### src/rtl/fetch_pkg.sv
// Shared types and constants for the instruction fetch queue.
package fetch_pkg;

  localparam int unsigned XLEN_DEFAULT     = 32;
  localparam logic [31:0] RESET_PC_DEFAULT = 32'h0004_0000;

  // Clears the two byte-offset bits of a word address.
  localparam logic [31:0] ALIGN_MASK       = 32'hFFFF_FFFC;

  // One buffered fetch result: the instruction word and the PC it came from.
  typedef struct packed {
    logic [XLEN_DEFAULT-1:0] instr;
    logic [XLEN_DEFAULT-1:0] pc;
  } fetch_entry_t;

endpackage

### src/rtl/fetch_fifo.sv
// Prefetch FIFO: circular buffer with explicit pointer wrap so any depth >= 2
// works; flush empties it in one cycle and wins over push/pop.
module fetch_fifo
  import fetch_pkg::*;
#(
  parameter int  DEPTH = 4,
  parameter type T     = fetch_entry_t
) (
  input  logic                   clk,
  input  logic                   rst_n,
  input  logic                   i_push,
  input  T                       i_push_data,
  input  logic                   i_pop,
  input  logic                   i_flush,
  output logic                   o_full,
  output logic [$clog2(DEPTH):0] o_count,
  output T                       o_head
);

  localparam int PTR_W = $clog2(DEPTH);
  localparam int CNT_W = PTR_W + 1;

  T                 r_mem [DEPTH];
  logic [PTR_W-1:0] r_rd_ptr;
  logic [PTR_W-1:0] r_wr_ptr;
  logic [CNT_W-1:0] r_count;

  function automatic logic [PTR_W-1:0] ptr_inc(input logic [PTR_W-1:0] p);
    return (p == PTR_W'(DEPTH - 1)) ? '0 : p + PTR_W'(1);
  endfunction

  // Pointers and occupancy; a flush discards everything, including a same-cycle push
  always_ff @(posedge clk or negedge rst_n) begin
    if (!rst_n) begin
      r_rd_ptr <= '0;
      r_wr_ptr <= '0;
      r_count  <= '0;
    end else if (i_flush) begin
      r_rd_ptr <= '0;
      r_wr_ptr <= '0;
      r_count  <= '0;
    end else begin
      if (i_push) r_wr_ptr <= ptr_inc(r_wr_ptr);
      if (i_pop)  r_rd_ptr <= ptr_inc(r_rd_ptr);
      case ({i_push, i_pop})
        2'b10:   r_count <= r_count + CNT_W'(1);
        2'b01:   r_count <= r_count - CNT_W'(1);
        default: r_count <= r_count;
      endcase
    end
  end

  // Entry storage is data only and needs no reset
  always_ff @(posedge clk) begin
    if (i_push && !i_flush) r_mem[r_wr_ptr] <= i_push_data;
  end

  assign o_head  = r_mem[r_rd_ptr];
  assign o_count = r_count;
  assign o_full  = (r_count == CNT_W'(DEPTH));

endmodule

### src/rtl/fetch_queue_unit.sv
// Fetch queue: owns the PC, issues word reads to a 1-cycle synchronous
// instruction memory and buffers {instr, pc} pairs for decode. Reads are
// credited against FIFO space so the FIFO cannot overflow; an epoch bit tags
// each read so responses belonging to a flushed stream are dropped.
module fetch_queue_unit
  import fetch_pkg::*;
#(
  parameter int              XLEN       = XLEN_DEFAULT,
  parameter logic [XLEN-1:0] RESET_PC   = XLEN'(RESET_PC_DEFAULT),
  parameter int              FIFO_DEPTH = 4,
  parameter int              PC_STEP    = 4
) (
  input  logic            clk,
  input  logic            rst,
  input  logic            redirect_valid,
  input  logic [XLEN-1:0] redirect_pc,
  output logic            imem_req_valid,
  output logic [XLEN-1:0] imem_req_addr,
  input  logic [XLEN-1:0] imem_rsp_data,
  output logic            out_valid,
  output logic [XLEN-1:0] out_instr,
  output logic [XLEN-1:0] out_pc,
  input  logic            out_ready
);

  localparam int CNT_W = $clog2(FIFO_DEPTH) + 1;

  typedef struct packed {
    logic [XLEN-1:0] instr;
    logic [XLEN-1:0] pc;
  } entry_t;

  logic [XLEN-1:0]  r_pc;
  logic [XLEN-1:0]  r_tag_pc;
  logic             r_tag_epoch;
  logic             r_epoch;
  logic             r_inflight;

  logic             w_issue;
  logic             w_push;
  logic             w_pop;
  logic             w_full;
  logic [CNT_W-1:0] w_count;
  logic [XLEN-1:0]  w_redirect_aligned;
  entry_t           w_push_entry;
  entry_t           w_head;

  assign w_redirect_aligned = redirect_pc & ~XLEN'(~ALIGN_MASK);

  // Credit check uses the registered count, so a read is only issued when a
  // slot is guaranteed for its response; nothing issues while in reset.
  assign w_issue = rst && !redirect_valid && !w_full &&
                   ((int'(w_count) + int'(r_inflight)) < FIFO_DEPTH);

  assign w_push             = r_inflight && (r_tag_epoch == r_epoch);
  assign w_pop              = out_valid && out_ready;
  assign w_push_entry.instr = imem_rsp_data;
  assign w_push_entry.pc    = r_tag_pc;

  assign imem_req_valid = w_issue;
  assign imem_req_addr  = r_pc;
  assign out_valid      = (w_count != '0);
  assign out_instr      = out_valid ? w_head.instr : '0;
  assign out_pc         = out_valid ? w_head.pc    : '0;

  // PC, epoch and in-flight tracking; a redirect overrides sequential advance
  always_ff @(posedge clk or negedge rst) begin
    if (!rst) begin
      r_pc        <= RESET_PC;
      r_epoch     <= 1'b0;
      r_inflight  <= 1'b0;
      r_tag_epoch <= 1'b0;
    end else begin
      r_inflight <= w_issue;
      if (w_issue) r_tag_epoch <= r_epoch;
      if (redirect_valid) begin
        r_pc    <= w_redirect_aligned;
        r_epoch <= ~r_epoch;
      end else if (w_issue) begin
        r_pc <= r_pc + XLEN'(PC_STEP);
      end
    end
  end

  // Request PC travels with the read so the response can be paired with it
  always_ff @(posedge clk) begin
    if (w_issue) r_tag_pc <= r_pc;
  end

  fetch_fifo #(
    .DEPTH (FIFO_DEPTH),
    .T     (entry_t)
  ) u_fifo (
    .clk         (clk),
    .rst_n       (rst),
    .i_push      (w_push),
    .i_push_data (w_push_entry),
    .i_pop       (w_pop),
    .i_flush     (redirect_valid),
    .o_full      (w_full),
    .o_count     (w_count),
    .o_head      (w_head)
  );

endmodule

### config.mk
export PLATFORM = asap7
export DESIGN_NAME = fetch_queue_unit
export DESIGN_NICKNAME = d
export VERILOG_FILES = /design/src/rtl/fetch_pkg.sv /design/src/rtl/fetch_fifo.sv /design/src/rtl/fetch_queue_unit.sv
export SDC_FILE = /design/constraint.sdc
export NUM_CORES = 1
export LEC_CHECK = 0
export ABC_CLOCK_PERIOD_IN_PS = 620
export BUFFER_PORTS_ARGS = -buffer_cell BUFx2_ASAP7_75t_R
export CAP_MARGIN = 20
export CORE_ASPECT_RATIO = 2
export CORE_MARGIN = 2
export CORE_UTILIZATION = 45
export CORNER = WC
export CTS_BUF_LIST = BUFx4_ASAP7_75t_R BUFx8_ASAP7_75t_R
export CTS_CLUSTER_DIAMETER = 10
export DETAILED_ROUTE_END_ITERATION = 8
export GPL_ROUTABILITY_DRIVEN = 0
export PLACE_DENSITY = 0.68
export SETUP_SLACK_MARGIN = 5.0
export SYNTH_ARGS = -nofsm -noshare
export SYNTH_HDL_FRONTEND = slang
export SYNTH_SLANG_ARGS = --single-unit
### constraint.sdc
# times in ps, capacitances in fF
create_clock -name clk -period 620 [get_ports clk]
set_input_delay 124 -clock clk [delete_from_list [all_inputs] [get_ports clk]]
set_output_delay 124 -clock clk [all_outputs]
set_load 0.5 [all_outputs]
* Yosys cells after proc, flatten, opt, wreduce, memory -nomap -nowiden
Memory sizes are Yosys's and may differ from the RTL's.
Index checks and enable logic that the tools add are counted.
** Operators by class
- Add/subtract/negate cells :: 6
- $lt $le $gt $ge :: 1
- Equal/unequal tests :: 6
- Multiplexer cells :: 14
- Bitwise gates (word level) :: 1
- Reduce and logical (&&, ||, !) cells :: 13
** Operators with widths (number)
- $mux W32 :: 4
- $add A32 B3 Y32 const B :: 1
- $mux W2 :: 6
- $eq A2 B2 Y1 const B :: 3
- $logic_and A1 B1 Y1 :: 6
- $pmux W3 S2 :: 1
- $reduce_bool A2 Y1 :: 3
- $reduce_bool A3 Y1 :: 2
- $add A2 B1 Y2 const B :: 2
- $add A3 B1 Y4 :: 1
- $lt A4 B3 Y1 const B :: 1
- $add A3 B1 Y3 const B :: 1
- $eq A3 B3 Y1 const B :: 1
- $mux W3 :: 1
- $sub A3 B1 Y3 const B :: 1
- $eq A2 B1 Y1 const B :: 1
- $logic_not A1 Y1 :: 2
- $mux W1 :: 2
- $eq A1 B1 Y1 :: 1
- $not A1 Y1 :: 1
** Word-level totals
- Register bits after elaboration :: 74
- Memory bits (writable) :: 256
- Input port bits :: 68
- Output and inout bits :: 98
- Logic and storage cells :: 50
- Memories :: 1
** Memories
- u_fifo.r_mem :: depth 4, width 64, rd ports 1, clocked after Yosys merged registers in 0, write ports 1, line fetch_fifo.sv:23 : T r_mem [DEPTH];

* Longest topological paths before layout
Gate-level depths: netlist of run 1.
- Depth after elaboration :: 6
- Depth in mapped cells :: 8
- Mapped depth without buffers :: 5

* Hierarchy
A second synthesis of run 1 with hierarchy kept.
** Second synthesis, totals
- Cell total of the unflattened synthesis :: 1809
- Area total of the unflattened synthesis :: 227.783 um^2
** Modules (own cells, without submodules)
- fetch_fifo :: times used 1, cells an instance 1362, area an instance 174.435 um^2, seq. area each 77.303 um^2
- fetch_queue_unit :: times used 1, cells an instance 447, area an instance 53.348 um^2, seq. area each 21.258 um^2

* Worst setup path before layout of run 1
OpenSTA, ideal clock, no wires.
- Kind :: flip-flop to output port
- Start :: reg u_fifo.r_rd_ptr[0]
- End :: out out_pc[31]
- Arrival :: 327.2 ps
- Required time :: 496.0 ps
- Slack :: 168.8 ps
- Cell stages (with the launch flop) :: 7
- Buffers on the path :: 3
- Cell sequence :: DFFASRHQNx1 > BUFx2 > BUFx2 > BUFx2 > NAND2x1 > OA211x2 > OA21x2
** On the way
- Cells in the longest elaborated chain, start to end :: 2
** RTL lines
- from (decl) :: line fetch_fifo.sv:24 : logic [PTR_W-1:0] r_rd_ptr;
- from (signal assigned) :: line fetch_fifo.sv:44 : if (i_pop) r_rd_ptr <= ptr_inc(r_rd_ptr);
- $mem_v2 Z4 W64
- $mux W32 :: line fetch_queue_unit.sv:64 : assign out_pc = out_valid ? w_head.pc : '0;
- to (decl) :: line fetch_queue_unit.sv:22 : output logic [XLEN-1:0] out_pc,
No other way between the ends.

* Final worst setup path of run 1
- Start :: reg u_fifo.r_rd_ptr[1]
- End :: out out_pc[11]
The elaborated chain is that of the path after synthesis.

==> results of run 1 <==
[critical path, stage by stage (launching register included)]
cell and delay (ps):
DFFASRHQNx1_ASAP7_75t_R 120, INVx6_ASAP7_75t_R 66, OA211x2_ASAP7_75t_R 91, OA21x2_ASAP7_75t_R 42, BUFx2_ASAP7_75t_R 31
[cell type report]
| class | instances | share of cell area [%] |
|---|---|---|
| inverter | 170 | 3.01 |
| tie | 44 | 0.771 |
| tap | 230 | 2.69 |
| timing repair buffer | 219 | 7.75 |
| multi-input combinational | 1077 | 43.3 |
| sequential | 318 | 38.5 |
| clock inverter | 4 | 0.0992 |
| clock buffer | 61 | 3.81 |
[stage by stage]
step	instances	total power [W]	instance area (um2)	TNS [ps]
after floorplan	1744	0.00111	223	0
after global placement	2038	0.00119	235	0
after detailed placement	2038	0.00119	235	0
after CTS	2106	0.00158	246	0
after global routing	2123	0.00165	250	-9.79
final	2123	0.00160	250	0
[synth_stat cells (2+ instances only)]
library cell               n
AO22x1_ASAP7_75t_R        10
DFFASRHQNx1_ASAP7_75t_R   40
AO222x2_ASAP7_75t_R        4
OR4x1_ASAP7_75t_R         23
OR5x1_ASAP7_75t_R          7
AND2x2_ASAP7_75t_R       133
NOR3x1_ASAP7_75t_R        14
OR2x2_ASAP7_75t_R         10
OA31x2_ASAP7_75t_R         3
DFFHQNx1_ASAP7_75t_R     278
NAND2x1_ASAP7_75t_R      216
AO21x1_ASAP7_75t_R       151
AO32x1_ASAP7_75t_R         6
AO221x1_ASAP7_75t_R        6
OA21x2_ASAP7_75t_R       154
BUFx6f_ASAP7_75t_R         3
BUFx3_ASAP7_75t_R         10
OA211x2_ASAP7_75t_R      137
NOR2x1_ASAP7_75t_R        72
XNOR2x2_ASAP7_75t_R        6
AOI21x1_ASAP7_75t_R       65
AND5x1_ASAP7_75t_R        13
OR3x1_ASAP7_75t_R         25
AO31x2_ASAP7_75t_R         2
AND4x1_ASAP7_75t_R        10
AND3x1_ASAP7_75t_R         5
BUFx2_ASAP7_75t_R        122
INVx1_ASAP7_75t_R        170
[metal layers]
| metal | track usage (%) | up-vias | share of wire, % |
|---|---|---|---|
| M1 | - | 6010 | - |
| M2 | 17.7 | 8508 | 37 |
| M3 | 17.9 | 813 | 51 |
| M4 | 2.46 | 115 | 9.3 |
| M5 | 1.97 | 0 | 2.8 |
| M6 | 0 | 0 | 0 |
| M7 | 0 | - | 0 |
[power by group through the flow]
stage / Clock (W) / Combinational [W] / Sequential, W
2_1_floorplan: 0 / 0.000359 / 0.000750
3_3_place_gp: 0 / 0.000427 / 0.000760
3_5_place_dp: 0 / 0.000432 / 0.000763
4_1_cts: 0.000398 / 0.000438 / 0.000747
5_1_grt: 0.000413 / 0.000483 / 0.000756
6_report: 0.000391 / 0.000456 / 0.000749
[flip-flops by register name, indices dropped and copies added (netlist names)]
name             flops
u_fifo.r_mem       248
imem_req_addr       30
r_epoch              1
r_tag_epoch          1
r_inflight           1
r_tag_pc            30
u_fifo.r_wr_ptr      2
u_fifo.o_count       3
u_fifo.r_rd_ptr      2
[worst max path at each step]
stage / from / endpoint / slack (ps)
CTS: u_fifo.r_rd_ptr[0]$_DFFE_PN0P_ / out_pc[16] / 2
floorplan: u_fifo.r_rd_ptr[0]$_DFFE_PN0P_ / out_pc[31] / 169
global placement: redirect_valid / imem_req_addr[29]$_DFFE_PN0P_ / 87
detailed placement: redirect_valid / imem_req_addr[29]$_DFFE_PN0P_ / 87
global route: u_fifo.r_rd_ptr[1]$_DFFE_PN0P_ / out_pc[11] / -4
finish: u_fifo.r_rd_ptr[1]$_DFFE_PN0P_ / out_pc[11] / 13
[cells by family after synthesis]
family,Yosys count,share of synthesized area (%)
and+or+nand+nor,529,21.9
DFF,318,43.5
buffers and inverters,305,7.98
AOI/OAI and AO/OA,541,26.1
xor gates and xnor gates,7,0.508
other,2,0.0395
[repair_timing]
item,in CTS,in global routing
setup buffers,3,12
cloned,0,5
endpoints found under the hold margin,0,0
pin swaps,0,19
hold buffers,0,0
resized for setup,21,56
setup endpoints to repair,63,62
==> results.py, run 1 <==
metrics = {
    "sta": {
        "unrepaired_setup_endpoints_after_global_routing": "true",
        "drv_slew": 0,
        "relSlewSlack_pct": 18.0,
        "maxClockFrequency_mhz": 1650,
        "final_hold_viol_count": 0,
        "worst_case_clock_skew_ps": 8.24,
        "tightest_slew_ps": 262,
        "min_period_ps": 607,
        "finalWorstSetupSlack_ps": 13.1,
        "timing.final.crit_share_pct": 97.9,
        "fin_worst_hold_slack_ps": 45.6,
        "timing.final.setup_violations": 0,
    },
    "power": {
        "power.internal_w": 0.00116,
        "share_comb_of_total_power_pct": 28.6,
        "power_leakage_nw": 3170,
        "worst_ir_drop_vdd_uv": 2860,
        "p_switching_w": 0.000437,
        "pwr-share-seq_pct": 46.9,
        "pwr_density_cell_nw_per_um2": 6390,
        "p_clk_share_pct": 24.5,
        "swShare_pct": 27.4,
    },
    "setup_path": {
        "critPathLaunchType": "flop",
        "worstSetupEndpointType": "primary output",
        "worst-endpoint-arrival_ps": 483,
        "r2r.worst_path.cells": 6,
        "critPathRequiredTime_ps": 496,
        "highest_fanout_seen_on_the_critical_path": 62,
        "critical_path.reg2reg.startpoint": "r_inflight$_DFF_PN0_",
        "critPathKind": "flop to primary output",
        "crit-reg2reg-capture": "u_fifo.r_mem[2][35]$_DFFE_PP_",
        "ff2ff_setup_slack_ps": 87,
    },
    "die": {
        "die_area_um2": 696,
        "dieWidth_um": 19.7,
        "row_count": 115,
        "io_pins": 166,
        "start_util_pct": 45.7,
        "core_area_um2": 485,
        "die_height_um": 35.4,
    },
    "logic_synthesis": {
        "yosys.cell_types.count": 35,
        "synth.area.top_cells": "DFFHQNx1_ASAP7_75t_R (37%), NAND2x1_ASAP7_75t_R (8.5%), OA211x2_ASAP7_75t_R (7.2%)",
        "yosysTopAreaCell": "DFFHQNx1_ASAP7_75t_R",
        "synth_top_flop_cell": "DFFHQNx1_ASAP7_75t_R",
        "synthesis.yosys.warnings": 1,
        "yosysSeqAreaShare_pct": 43.5,
        "synthesis.area_per_instance_um2": 0.130,
        "netlist_instances": 1702,
        "ys_async_sr_fraction_pct": 12.6,
        "synthesis.area_um2": 221,
        "top_area_cell_type_share_of_the_netlist_area_pct": 36.6,
        "seq_cells_post_synth": 318,
    },
    "clock_network": {
        "htree_num_levels": 2,
        "numCtsBuffers": 37,
        "worst_skew_pair.late_latency_ps": 119,
        "worst_setup_hold_path_clk_slew_ps": 24,
        "cts_buffer_depth": 3,
        "tritoncts": "built",
        "cts.sink_count": 318,
        "cts-root-buf": "BUFx8_ASAP7_75t_R",
    },
    "worst_hold_path": {
        "hold-path-cell-count": 2,
        "hold_path_origin": "redirect_pc[21]",
        "hold-path-endpoint": "imem_req_addr[21]$_DFFE_PN0P_",
        "holdCritPathClass": "input pin to flop",
    },
    "drt": {
        "m3_routed_length_mm": 2.59,
        "m4_wirelength_um": 474,
        "wl_mm": 5.08,
        "detailedRoute.firstIterationViolations": 430,
        "drc": 0,
        "detail_route.wl_per_cell_um": 2.39,
        "detail_route.vias_per_cell": 7.28,
        "detail-route-antenna-nets": 0,
        "drt_m2_wl_mm": 1.87,
        "drt_first_pass_iters": 4,
        "detailroute.via_count": 15446,
    },
    "global_route": {
        "grt_overflow": 0,
        "wire_length_of_the_first_global_routing_pass_mm": 7.63,
        "grt_start_max_net_pins": 80,
        "global_route.usage.total_pct": 8.29,
        "grt_pass1_vias": 14283,
    },
    "layout": {
        "layout_commonest_cell": "DFFHQNx1_ASAP7_75t_R",
        "layout.filler_cells": 2553,
        "layout.area.seq_um2": 96.2,
        "final_layout_size_suffix_gt1_share_pct": 39.7,
        "area.growth.synth_to_final_pct": 12.9,
        "multi_input_logic_area_um2": 108,
        "finalCoreUtilization_pct": 51.5,
        "layout_common_cells": "DFFHQNx1_ASAP7_75t_R (278), NAND2x1_ASAP7_75t_R (201), INVx1_ASAP7_75t_R (169)",
        "nets": 1935,
        "insertedDiodeCount": 0,
    },
    "job": {
        "drv_cap": 0,
    },
    "placed_design": {
        "place_worst_setup_slack_ps": 87.4,
        "post-dp-hpwl_mm": 3.34,
        "numPortBuffers": 159,
    },
    "status": {
        "outcome": "completed",
    },
}
(Power assumes the default switching activity.)
==> run 2: changes to the inputs <==
--- a/config.mk
+++ b/config.mk
@@ -18,6 +18,7 @@
 export GPL_ROUTABILITY_DRIVEN = 0
 export PLACE_DENSITY = 0.68
 export SETUP_SLACK_MARGIN = 5.0
+export SKIP_CTS_REPAIR_TIMING = 1
 export SYNTH_ARGS = -nofsm -noshare
 export SYNTH_HDL_FRONTEND = slang
 export SYNTH_SLANG_ARGS = --single-unit
==> constraint.sdc (replaced) <==
# times in ps, capacitances in fF
create_clock -name clk -period 620 [get_ports clk]
set_input_delay 124 -clock clk [delete_from_list [all_inputs] [get_ports clk]]
set_output_delay 124 -clock clk [all_outputs]
set_load 2 [all_outputs]
==> run 2 against run 1 <==
Effect of this change: first-iteration DRC count decreased by 16%; worst hold slack got worse by 20 ps; fmax increased by 1.3%; wire length decreased by 1.6%; core utilization decreased by 0.70 points; global-route usage increased by 0.10 points; largest cell class unchanged; highest routed layer is now M6.
==> results.py, run 2 (synthesized netlist as in run 1, its figures left out) <==
metrics = {
    "setup_path": {
        "cp_startpoint": "u_fifo.r_rd_ptr[0]$_DFFE_PN0P_",
        "crit_chain": "BUFx6f -> BUFx16f -> NAND2x1 -> OA211x2 -> OA21x2 -> BUFx2",
        "crit-reg2reg-capture": "imem_req_addr[18]$_DFFE_PN1P_",
        "critical_path.reg2reg.startpoint": "imem_req_addr[3]$_DFFE_PN0P_",
        "timing.critical_path.slowest_cell_delay_ps": 93,
        "cpMaxStageDelayCell": "DFFASRHQNx1_ASAP7_75t_R",
        "critPathRequiredTime_ps": 496,
        "r2r.worst_path.cells": 5,
        "critPathKind": "flop to primary output",
        "critPathLaunchType": "flop",
        "worstSetupEndpointType": "primary output",
        "highest_fanout_seen_on_the_critical_path": 50,
        "worst-endpoint-arrival_ps": 475,
        "ff2ff_setup_slack_ps": 100,
    },
    "global_route": {
        "grt_start_max_net_pins": 68,
        "global_route.usage.total_pct": 8.39,
        "grt_overflow": 0,
        "wire_length_of_the_first_global_routing_pass_mm": 7.68,
        "grt_pass1_vias": 14328,
    },
    "sta": {
        "final.setup.tns_ps": 0,
        "timing.final.setup_violations": 0,
        "relSlewSlack_pct": 20.5,
        "min_period_ps": 599,
        "worst_case_clock_skew_ps": 8.97,
        "tightest_slew_ps": 254,
        "maxClockFrequency_mhz": 1670,
        "drv_slew": 0,
        "unrepaired_setup_endpoints_after_global_routing": "true",
        "timing.final.crit_share_pct": 96.6,
        "final_hold_viol_count": 0,
    },
    "status": {
        "outcome": "completed",
    },
    "placed_design": {
        "numPortBuffers": 159,
        "post-dp-hpwl_mm": 3.36,
        "place_area_um2": 235,
    },
    "drt": {
        "m3_routed_length_mm": 2.57,
        "detail_route.vias_per_cell": 7.25,
        "drt_first_pass_iters": 5,
        "detailedRoute.firstIterationViolations": 362,
        "detail-route-antenna-nets": 0,
        "wl_mm": 5.00,
        "detail_route.wl_per_cell_um": 2.37,
        "drc": 0,
        "m4_wirelength_um": 465,
        "drt_m2_wl_mm": 1.80,
        "detailroute.via_count": 15307,
    },
    "layout": {
        "final_layout_size_suffix_gt1_share_pct": 38.6,
        "layout_commonest_cell": "DFFHQNx1_ASAP7_75t_R",
        "design_area_um2": 246,
        "layout.filler_cells": 2525,
        "reg_with_most_ffs": "u_fifo.r_mem",
        "nets": 1925,
        "area.growth.synth_to_final_pct": 11.4,
        "largest_reg_flops": 248,
        "finalCoreUtilization_pct": 50.8,
        "layout_common_cells": "DFFHQNx1_ASAP7_75t_R (278), NAND2x1_ASAP7_75t_R (216), BUFx2_ASAP7_75t_R (183)",
        "insertedDiodeCount": 0,
    },
    "die": {
        "core_area_um2": 485,
        "dieWidth_um": 19.7,
        "die_area_um2": 696,
        "die_height_um": 35.4,
        "io_pins": 166,
        "row_count": 115,
        "start_util_pct": 45.7,
    },
    "clock_network": {
        "cts-root-buf": "BUFx8_ASAP7_75t_R",
        "cts_buffer_depth": 3,
        "worst_skew_pair.late_latency_ps": 118,
        "htree_num_levels": 2,
        "numCtsBuffers": 37,
        "worst_setup_hold_path_clk_slew_ps": 24,
        "tritoncts": "built",
        "cts.sink_count": 318,
    },
    "power": {
        "pwr_density_cell_nw_per_um2": 6430,
        "power_leakage_nw": 3080,
        "worst_ir_drop_vdd_uv": 3030,
    },
    "worst_hold_path": {
        "holdCritPathClass": "input pin to async pin",
    },
    "job": {
        "drv_cap": 0,
    },
}
run 2: cell type report:
class	count	area, um2	share of cell area, %
well taps	230	6.71	2.72
repair buffers	208	17.0	6.92
clock buffers	56	8.92	3.62
repair inverters	1	0.0875	0.0355
multi-input cells	1077	107	43.6
flip-flops and latches	318	96.2	39.1
clock inverters	8	0.525	0.213
tie cells	44	1.92	0.781
inverters	170	7.52	3.05
run 2: metal layers:
metal	share of wire (%)	GRT usage [%]
M6	0.020	0
M4	9.3	2.55
M3	51	18.0
M7	0	0
M5	3.2	2.15
M2	36	17.9
run 2: worst max path at each step:
stage,end,cells after the start
3_3_place_gp,imem_req_addr[29]$_DFFE_PN0P_,6
2_1_floorplan,out_pc[31],6
4_1_cts,out_pc[11],4
6_report,out_instr[25],6
3_5_place_dp,imem_req_addr[23]$_DFFE_PN0P_,6
5_1_grt,out_instr[28],6
run 2: per-stage QoR:
stage | power, W | hold WS (ps) | setup slack (ps) | cells
after floorplan | 0.00113 | 76.7 | 163 | 1744
after global placement | 0.00120 | 78.3 | 93.4 | 2037
after detailed placement | 0.00121 | 79.1 | 90.6 | 2037
after CTS | 0.00159 | -2.54 | -37.6 | 2101
after global routing | 0.00164 | 19.6 | 3.43 | 2112
final | 0.00158 | 25.5 | 21.0 | 2112
run 2: worst max-delay path: cells and delay by family, from the launching register on:
| family | cells | cell delay (ps) |
|---|---|---|
| and+or+nand+nor | 1 | 21 |
| DFF | 1 | 93 |
| buffers and inverters | 3 | 129 |
| AOI/OAI and AO/OA | 2 | 91 |
run 2: power breakdown:
group          internal (W)  total [W]  leakage, nW  switching [W]
clock              0.000217   0.000383          172       0.000166
sequential         0.000662   0.000745          917      0.0000818
combinational      0.000251   0.000456         1990       0.000203
total               0.00113    0.00158         3080       0.000451
